**config.mk**
```make
export PLATFORM = ihp-sg13g2
export DESIGN_NAME = count_capture_fifo
export DESIGN_NICKNAME = d
export VERILOG_FILES = /design/src/rtl/count_capture_fifo.sv
export SDC_FILE = /design/constraint.sdc
export NUM_CORES = 1
export LEC_CHECK = 0
export ABC_AREA = 1
export BUFFER_PORTS_ARGS = -buffer_cell sg13g2_buf_2
export CAP_MARGIN = 20
export CORE_MARGIN = 24
export CORE_UTILIZATION = 40
export DETAILED_ROUTE_END_ITERATION = 8
export SYNTH_ARGS = -nofsm -noshare
export SYNTH_HDL_FRONTEND = slang
export SYNTH_SLANG_ARGS = --single-unit
```
**constraint.sdc**
```tcl
create_clock -name clk -period 1.1 [get_ports clk]
set_input_delay 0.055 -clock clk [delete_from_list [all_inputs] [get_ports clk]]
set_output_delay 0.055 -clock clk [all_outputs]
set_load 0.01 [all_outputs]
```
**src/rtl/count_capture_fifo.sv**
```systemverilog
// Extends an incoming counter value with a wrap epoch and logs {epoch, count} words into a FWFT FIFO.
// Define AUTO_CAPTURE_EN to make every wrap pulse also log a word.
module count_capture_fifo #(
  parameter int SIZE    = 4,
  parameter int EPOCH_W = 4,
  parameter int DEPTH   = 4
) (
  input  logic                       clk,
  input  logic                       reset,
  input  logic [SIZE-1:0]            count,
  input  logic                       pulse,
  input  logic                       up_down,
  input  logic                       capture,
  input  logic                       rd_ready,
  input  logic                       clr_ovf,
  output logic                       rd_valid,
  output logic [EPOCH_W+SIZE-1:0]    rd_data,
  output logic [$clog2(DEPTH+1)-1:0] level,
  output logic                       full,
  output logic                       overflow
);

  localparam int W     = EPOCH_W + SIZE;
  localparam int PTR_W = $clog2(DEPTH);
  localparam int LVL_W = $clog2(DEPTH+1);

  localparam logic [LVL_W-1:0] LVL_ONE  = LVL_W'(1);
  localparam logic [LVL_W-1:0] LVL_LAST = LVL_W'(DEPTH-1);
  localparam logic [PTR_W-1:0] PTR_ONE  = PTR_W'(1);
  localparam logic [EPOCH_W-1:0] EPOCH_ONE = EPOCH_W'(1);

  typedef enum logic [1:0] {
    ST_EMPTY   = 2'd0,
    ST_PARTIAL = 2'd1,
    ST_FULL    = 2'd2
  } state_e;

  state_e               state_q, state_d;
  logic [EPOCH_W-1:0]   epoch_q, epoch_d;
  logic [PTR_W-1:0]     wr_ptr_q, wr_ptr_d;
  logic [PTR_W-1:0]     rd_ptr_q, rd_ptr_d;
  logic [LVL_W-1:0]     level_q, level_d;
  logic                 ovf_q, ovf_d;
  logic [W-1:0]         mem_q [DEPTH];
  logic [W-1:0]         mem_d [DEPTH];

  logic wr_req;
  logic pop;
  logic push;
  logic drop;

  // Handshake decode. A full FIFO still accepts a write when the head pops in the same cycle.
  always_comb begin
    // NOTE: every signal driven here gets a default first so no path leaves it unassigned (no latch).
`ifdef AUTO_CAPTURE_EN
    wr_req = capture | pulse;
`else
    wr_req = capture;
`endif
    pop  = rd_valid & rd_ready;
    push = wr_req & (~full | pop);
    drop = wr_req & full & ~pop;
  end

  // Datapath next values. The stored epoch is always the pre-update value.
  always_comb begin
    epoch_d = epoch_q;
    if (pulse) begin
      epoch_d = up_down ? epoch_q + EPOCH_ONE : epoch_q - EPOCH_ONE;
    end

    wr_ptr_d = push ? wr_ptr_q + PTR_ONE : wr_ptr_q;
    rd_ptr_d = pop  ? rd_ptr_q + PTR_ONE : rd_ptr_q;

    level_d = level_q;
    unique case ({push, pop})
      2'b10:   level_d = level_q + LVL_ONE;
      2'b01:   level_d = level_q - LVL_ONE;
      default: level_d = level_q;
    endcase

    // A dropped write outranks a clear in the same cycle.
    ovf_d = ovf_q;
    if (drop) begin
      ovf_d = 1'b1;
    end else if (clr_ovf) begin
      ovf_d = 1'b0;
    end

    mem_d = mem_q;
    if (push) begin
      mem_d[wr_ptr_q] = {epoch_q, count};
    end
  end

  // Next-state logic: occupancy class follows the level counter.
  always_comb begin
    state_d = state_q;
    unique case (state_q)
      ST_EMPTY: begin
        if (push) state_d = ST_PARTIAL;
      end
      ST_PARTIAL: begin
        if (push && !pop && level_q == LVL_LAST) begin
          state_d = ST_FULL;
        end else if (pop && !push && level_q == LVL_ONE) begin
          state_d = ST_EMPTY;
        end
      end
      ST_FULL: begin
        if (pop && !push) state_d = ST_PARTIAL;
      end
      default: state_d = ST_EMPTY;
    endcase
  end

  // Output decode from registered state only.
  always_comb begin
    rd_valid = (state_q != ST_EMPTY);
    full     = (state_q == ST_FULL);
    level    = level_q;
    overflow = ovf_q;
    rd_data  = rd_valid ? mem_q[rd_ptr_q] : '0;
  end

  // NOTE: sequential state uses non-blocking assignments so every flop samples pre-edge values.
  always_ff @(posedge clk) begin
    if (reset) begin
      state_q  <= ST_EMPTY;
      epoch_q  <= '0;
      wr_ptr_q <= '0;
      rd_ptr_q <= '0;
      level_q  <= '0;
      ovf_q    <= 1'b0;
    end else begin
      state_q  <= state_d;
      epoch_q  <= epoch_d;
      wr_ptr_q <= wr_ptr_d;
      rd_ptr_q <= rd_ptr_d;
      level_q  <= level_d;
      ovf_q    <= ovf_d;
    end
  end

  // NOTE: storage is not reset; rd_data is masked while empty, so stale words never escape.
  always_ff @(posedge clk) begin
    mem_q <= mem_d;
  end

endmodule
```
==> results by stage, run 1 <==
Worst setup path:
- The category of cells accounting for the largest share of critical-path delay is buffers and inverters.
- STA classifies the critical path startpoint as a register.
- Along the worst path, the maximum fanout reaches 5.
- The startpoint identified for the worst register-to-register timing path is state_q[1]$_SDFFE_PP0P_.
- The sort of element at the end of the critical path is an output port.
- The critical path in this run is classified as register to output port.
- The critical path goes through buf_8 > buf_4 > nand2b_1 > nand3_1 > a21oi_1 > buf_2.
- The signal arrival time at the worst endpoint is 0.94 ns.
- The end of the worst register-to-register path is mem_q[1]$_DFFE_PP_.
- The slowest stage cell on the critical path is sg13g2_dfrbpq_2.
- Together, buffers and inverters on the worst path number 3.
- For the worst setup path, the data required time is 1.04 ns.
- The worst reg-to-reg path cell count is 8.
- The largest stage delay on the critical path is 0.20 ns.
- The slack of the worst reg-to-reg path is 0.11 ns.

Placed design:
- The count of input and output buffers is 24.
- The HPWL after detailed placement is 5450 um.
- At the end of routability-driven placement, the weighted congestion stood at 0.461.
- Once placement finished, the instance area stood at 4790 um^2.

Power and ir drop:
- Power spread over the standard cell area amounts to 872 nW/um^2.
- The worst-case IR drop observed on VDD is 11.4 mV.
- Summed over all cells, the static leakage comes to 330 nW.

Die:
- The die outline area is 22700 um^2.
- The initial utilization of the core area, before any placement, comes to 0.420.
- Row generation in the floorplan step produced 26 rows.
- The number of I/O pins is 25.
- The core region is 10000 um^2.
- Measured along the x axis, the die boundary spans 151 um.
- The floorplan die height is 151 um.
- The count of inserted tapcells is 0.

Clock network:
- The clock tree buffer depth is 2.
- The insertion delay to the later sink of the worst-skew pair is 0.23 ns.
- The total clock sinks is 46.
- The total number of H-tree levels is 3.
- The clock transition at the register clock pins on the worst setup and hold paths after CTS is 0.05 ns.
- The TritonCTS clock tree is done.
- The clock root buffer master is sg13g2_buf_4.
- The CTS buffer count is 9.

Synthesis:
- The count of unique library cells instantiated by Yosys is 24.
- The share of the Yosys chip area taken by registers is 0.534.
- After synthesis, the mean cell area works out to 15.3 um^2.
- The number of synthesized register bits is 46.
- After synthesis the cells add up to 4220 um^2.
- The cell count after synthesis is 276.
- By count the netlist is led by sg13g2_nand2_1 (48), sg13g2_dfrbpq_1 (46), sg13g2_o21ai_1 (46).
- The synthesis warning total is 1.
- The cell with the most instances after synthesis is sg13g2_nand2_1.
- The leading register cell type out of synthesis is sg13g2_dfrbpq_1.
- Summed over all instances, the cell type with the most area after synthesis is sg13g2_dfrbpq_1.
- Ranked by total cell area, the synthesized netlist is headed by sg13g2_dfrbpq_1 (53%), sg13g2_o21ai_1 (9.9%), sg13g2_nand2_1 (8.3%).
- Of the post-synthesis cell area, the dominant cell type holds 0.534.

Drt:
- For this block, the routed nets add up to 7130 um of wire.
- The routed layout has 1947 vias.
- After detailed routing, the wire length on Metal2 is 3850 um.
- The wire length per cell after detailed routing is 19.4 um.
- The pre-antenna-repair detailed-routing pass consisted of 4 iterations.
- Once detail routing completed, the nets flagged for antenna violations numbered 0.
- The remaining design rule violation count is 0.
- In this run, the number of DRC markers left after iteration 0 of detailed routing was 113.
- After detailed routing, the Metal4 layer carries 190 um of wire.
- The ratio of routed vias to standard cells is 5.29.
- After detailed routing, the Metal3 layer carries 3090 um of wire.

Run status:
- The run finished with clean final reports.

Cells and area:
- From synthesis to final layout, the design area changed by 19.6%.
- The count of filler cells inserted in the layout is 614.
- In the final layout, the share of cells above drive strength 1 is 0.171.
- With fillers left out, the area of the finished cells amounts to 5050 um^2.
- The final layout contains 379 nets.
- 0 antenna diodes ended up in the layout.

Global routing:
- For this run the aggregate overflow at the end of global routing stands at 0.
- The number of global-route vias before repair was 1948.
- The number of antenna violations at the first check in global routing is 0.
- The pin count of the biggest net entering global routing is 9.
- The combined global-route utilization of all metal layers is 0.0456.
- The first global-routing pass estimated 11400 um of wire.

Timing:
- The final hold violation count was 0.
- The clock arrives with 0.00391 ns of skew.
- The final number of max-transition violations was 0.
- The routed design could run at a clock period as short as 0.991 ns.
- The total of endpoints with negative setup slack in the final report is 0.
- In this run the tightest slew margin relative to its limit is 0.931.
- Derived from the worst setup path, the maximum achievable clock frequency is 1010 MHz.
- The number of max-fanout violations in the final report is 0.
- The slew at the pin with the worst max-slew slack is 0.173 ns.
- The share of the cycle needed by the critical path after routing is 0.901.
- Setup repair after global routing left no endpoint under its margin.
- Adding up every negative setup slack in the final design gives 0 ns.

Min path:
- The min-delay analysis places its worst path in the category input port to register.
- The number of stages on the worst hold path is 3.
- The worst hold path terminates at overflow$_SDFFE_PP0P_.
- The startpoint identified for the worst hold timing path is clr_ovf.

Run:
- The number of max-capacitance violations reported is 0.
worst register-to-register path, stage by stage (launching register included):
cell and delay [ns]:
sg13g2_dfrbpq_2 0.21, sg13g2_inv_4 0.04, sg13g2_nor3_2 0.04, sg13g2_nor2b_2 0.10, sg13g2_inv_2 0.04, sg13g2_nor2_2 0.10, sg13g2_nand2_2 0.11, sg13g2_buf_4 0.13
sg13g2_o21ai_1 0.09
flip-flops by register name (all words and copies together), names as in the netlist:
signal,count
epoch_q,4
level,3
mem_q,32
overflow,1
rd_ptr_q,2
state_q,2
wr_ptr_q,2
how the worst max path moves through the flow:
| stage | startpoint | endpoint | depth (start not counted) |
|---|---|---|---|
| final | rd_ptr_q[0]$_SDFFE_PP0P_ | rd_data[5] | 6 |
| after global routing | rd_ptr_q[0]$_SDFFE_PP0P_ | rd_data[5] | 6 |
| after CTS | rd_ptr_q[1]$_SDFFE_PP0P_ | rd_data[6] | 5 |
| after detailed placement | state_q[0]$_SDFFE_PP0P_ | mem_q[21]$_DFFE_PP_ | 7 |
| after global placement | state_q[0]$_SDFFE_PP0P_ | level[2]$_SDFFE_PP0P_ | 8 |
| after floorplan | state_q[0]$_SDFFE_PP0P_ | level[2]$_SDFFE_PP0P_ | 8 |
placed cells by master (no fill, tap or decap), types with 10 or more instances in the layout:
cell             synthesis  final
sg13g2_a21oi_1          26     25
sg13g2_buf_1             2     10
sg13g2_buf_2             7     30
sg13g2_buf_4             1     14
sg13g2_dfrbpq_1         46     43
sg13g2_inv_1            25     25
sg13g2_nand2_1          48     48
sg13g2_nand2b_1         19     19
sg13g2_nand3_1          13     13
sg13g2_nor2_1           11     11
sg13g2_o21ai_1          46     46
sg13g2_tiehi             1     46
layer usage:
metal,vias to the layer above,track usage,share of wire
Metal3,37,0.0763,0.43
Metal1,1073,-,-
Metal4,0,0.000412,0.027
Metal2,837,0.109,0.54
Metal5,-,0,0
power by group:
part,total [mW],internal (mW),switching (mW)
Sequential,2.92,2.78,0.142
Combinational,0.802,0.359,0.442
Clock,0.677,0.306,0.371
Total,4.40,3.44,0.955
kinds of logic after synthesis:
kind of cell / share of synthesized area
compound gates: 0.155
xor+xnor: 0.0206
buf+inv: 0.0667
flops: 0.534
other cells: 0.00172
simple gates: 0.222
final cells by class:
cell class / count / area (um^2) / share of cell area
clock buffers: 9 / 131 / 0.0259
clock inverters: 2 / 10.9 / 0.00216
inverters: 28 / 172 / 0.0342
multi-input cells: 190 / 1680 / 0.333
flip-flops and latches: 46 / 2260 / 0.448
tie cells: 46 / 334 / 0.0662
repair buffers: 47 / 457 / 0.0906
what timing repair did:
action                                  4_1_cts  5_1_grt
pin swaps                                     0        3
cloned                                        0        0
hold buffers                                  1        0
setup buffers                                 0        3
hold endpoints to repair                      3        0
endpoints found under the setup margin        6       30
gates resized for setup                       4       18
through the flow:
stage                     setup WS [ns]  hold slack [ns]  total power [mW]   util  std cells
after global placement           0.0953            0.205              3.70  0.477        353
after global routing            0.00255          0.00969              4.64  0.502        368
after detailed placement         0.0660            0.205              3.72  0.477        353
after floorplan                   0.151            0.131              3.46      -        321
after CTS                       0.00427          0.00593              4.40  0.494        365
final                             0.109           0.0172              4.40  0.502        368
No activity file was read; power rests on OpenSTA's default activity.
==> run 2, diff against run 1 <==
- MAX_ROUTING_LAYER: not set -> Metal4
==> results by stage, run 2 (synthesized netlist as in run 1, its figures left out) <==
Run status:
- The flow ran to the end, and the final reports show no timing, DRC or antenna violations.

Power and ir drop:
- Of the total power, combinational logic draws 0.182.
- The worst vdd rail ir drop is 11.4 mV.
- For this design the total switching power over the nets is 0.961 mW.
- In this run the static leakage power is 330 nW.
- Of the total power, registers draw 0.663.
- Of the total power, the share spent switching nets is 0.218.
- The overall power of the completed layout is 4.41 mW.
- The clock network fraction of design power is 0.155.
- The cell area power density is 873 nW/um^2.
- The internal portion of total power is 3.44 mW.

Global routing:
- Global routing finished with a remaining overflow of 0.
- The global-route layer with the greatest usage is Metal2.
- The global routing usage on Metal4 is 0.000412.
- The number of global-route vias before repair is 1964.
- The wire length of the first global-routing pass is 11500 um.
- Entering global routing, the biggest net connects 9 pins.
- The number of antenna violations at the first check in global routing is 0.
- The combined global-route utilization of all metal layers is 0.0635.
- The routing usage on Metal2 is 0.110.
- In the global route stage, Metal3 resource usage came out at 0.0761.

Cells and area:
- The register with the most flip-flops in the final layout is mem_q.
- The number of antenna diodes in the final layout is 0.
- The most common library cell in the layout ignoring fill and taps is sg13g2_nand2_1.
- The area overhead of the layout relative to synthesis is 19.6%.
- The register with the most flip-flops in the layout has 32 of them.
- The ratio of cells with drive above 1 in the final layout is 0.171.
- In the layout the commonest cells are sg13g2_nand2_1 (48), sg13g2_o21ai_1 (46), sg13g2_tiehi (46), sg13g2_dfrbpq_1 (43), sg13g2_buf_2 (30).
- At the end of the flow, the number of nets in the layout was 379.

Drt:
- The first TritonRoute pass finished after 4 iterations.
- The number of nets still failing antenna checks after routing is 0.
- The initial DRC count is 112.
- The detailed router put a total of 3980 um of wire on Metal2.
- The detailed-route via count is 1946.
- The detailed-routed wire length on Metal3 is 3070 um.
- Using the TritonRoute via totals, the vias-per-cell ratio works out to 5.29.
- The routed design has 7140 um of wire.
- Dividing the detail-routed wire length by the instance count gives 19.4 um.
- In the detailed route, the total length drawn on Metal4 is 90 um.
- In the routed design, unresolved DRC markers number 0.

Clock network:
- The total clock sinks is 46.
- The clock transition at the register clock pins on the worst setup and hold paths after CTS is 0.05 ns.
- The clock tree buffer depth is 2.
- The clock root buffer master is sg13g2_buf_4.
- In this run the number of H-tree levels came out at 3.
- For the worst-skew pair, the clock arrives at the later sink with an insertion delay of 0.23 ns.
- The TritonCTS clock tree is done.
- The CTS buffer count is 9.

Worst setup path:
- Data on the critical path arrives at its endpoint at 0.94 ns.
- The kind of launch point of the worst setup path is a register.
- The maximum net fanout on the critical path is 5.
- The required time of the critical path is 1.04 ns.
- The critical path class is register to output port.
- The sort of element at the end of the critical path is an output port.

Placed design:
- At the end of routability-driven placement, the weighted congestion stood at 0.563.
- The HPWL after detailed placement is 5450 um.
- The count of input and output buffers is 24.

Timing:
- The final number of max-transition violations is 0.
- Setup repair after global routing left no endpoint under its margin.
- At the pin with the least slew margin, the transition time is 0.165 ns.
- After routing, the total negative slack on setup checks comes to 0 ns.
- Across the routed clock network, the largest skew measured is 0.00382 ns.
- The routed design could run at a clock period as short as 0.999 ns.
- The final hold violation count was 0.
- The relative max-transition margin is 0.934.
- The share of the cycle needed by the critical path after routing is 0.908.
- Derived from the worst setup path, the maximum achievable clock frequency is 1000 MHz.
- The total of endpoints with negative setup slack in the final report is 0.
- The number of max-fanout violations in the final report was 0.

Min path:
- The worst hold path belongs to the class input port to register.

Die:
- The core region is 10000 um^2.
- The floorplan die width is 151 um.
- For this design the top-level I/O count stands at 25.
- The count of inserted tapcells is 0.
- The die outline area is 22700 um^2.
- Row generation in the floorplan step produced 26 rows.
- The floorplan die height is 151 um.
- The starting utilization of the core area is 0.420.

Run:
- The number of max-capacitance violations reported is 0.
[run 2: cell counts in the layout (fill, tap and decap cells not counted)]
Identical to the previous run, type by type.
[run 2: through the flow]
step | cell area, um^2 | hold slack (ns) | cells | util | worst slack (ns)
3_3_place_gp | 4790 | 0.205 | 353 | 0.477 | 0.0953
2_1_floorplan | 4550 | 0.131 | 321 | - | 0.151
3_5_place_dp | 4790 | 0.205 | 353 | 0.477 | 0.0660
4_1_cts | 4960 | 0.00593 | 365 | 0.494 | 0.00427
5_1_grt | 5050 | 0.0106 | 368 | 0.502 | 0.00279
6_report | 5050 | 0.0139 | 368 | 0.502 | 0.101
[run 2: power groups by stage]
stage / sequential, mW / clock (mW) / combinational [mW]
after detailed placement: 2.94 / 0 / 0.771
after global placement: 2.94 / 0 / 0.758
after floorplan: 2.91 / 0 / 0.551
final: 2.92 / 0.682 / 0.802
after global routing: 2.95 / 0.775 / 0.920
after CTS: 2.91 / 0.702 / 0.784
[run 2: path summary, 6_finish.rpt]
path	start	endpoint	slack, ns	cells after the start
max	rd_ptr_q[0]$_SDFFE_PP0P_	rd_data[5]	0.10	6
min	clr_ovf	overflow$_SDFFE_PP0P_	0.01	3
max reg2reg	state_q[1]$_SDFFE_PP0P_	mem_q[1]$_DFFE_PP_	0.12	8
min reg2reg	mem_q[25]$_DFFE_PP_	mem_q[25]$_DFFE_PP_	0.29	2
[run 2: timing repair]
item                       4_1_cts  5_1_grt
setup buffers                    0        3
gates resized for setup          4       18
hold buffers                     1        0
setup endpoints to repair        6       30
pin swaps                        0        3
hold endpoints to repair         3        0
[run 2: metal layers]
layer	vias up	part of all wire
Metal3	24	0.43
Metal2	848	0.56
Metal5	-	0
Metal4	0	0.013
Metal1	1074	-
[run 2: worst max-delay path, cell delays in order (launching register included)]
cell and delay, ns:
sg13g2_dfrbpq_2 0.20, sg13g2_buf_8 0.08, sg13g2_buf_4 0.08, sg13g2_nand2b_1 0.05, sg13g2_nand3_1 0.08, sg13g2_a21oi_1 0.11, sg13g2_buf_2 0.11
[run 2: area by class of cell]
type / count / area (um^2)
Fill cell: 614 / 5000
Sequential cell: 46 / 2260
Multi-Input combinational cell: 190 / 1680
Timing Repair Buffer: 47 / 457
Tie cell: 46 / 334
Inverter: 28 / 172
Clock buffer: 9 / 131
Clock inverter: 2 / 10.9
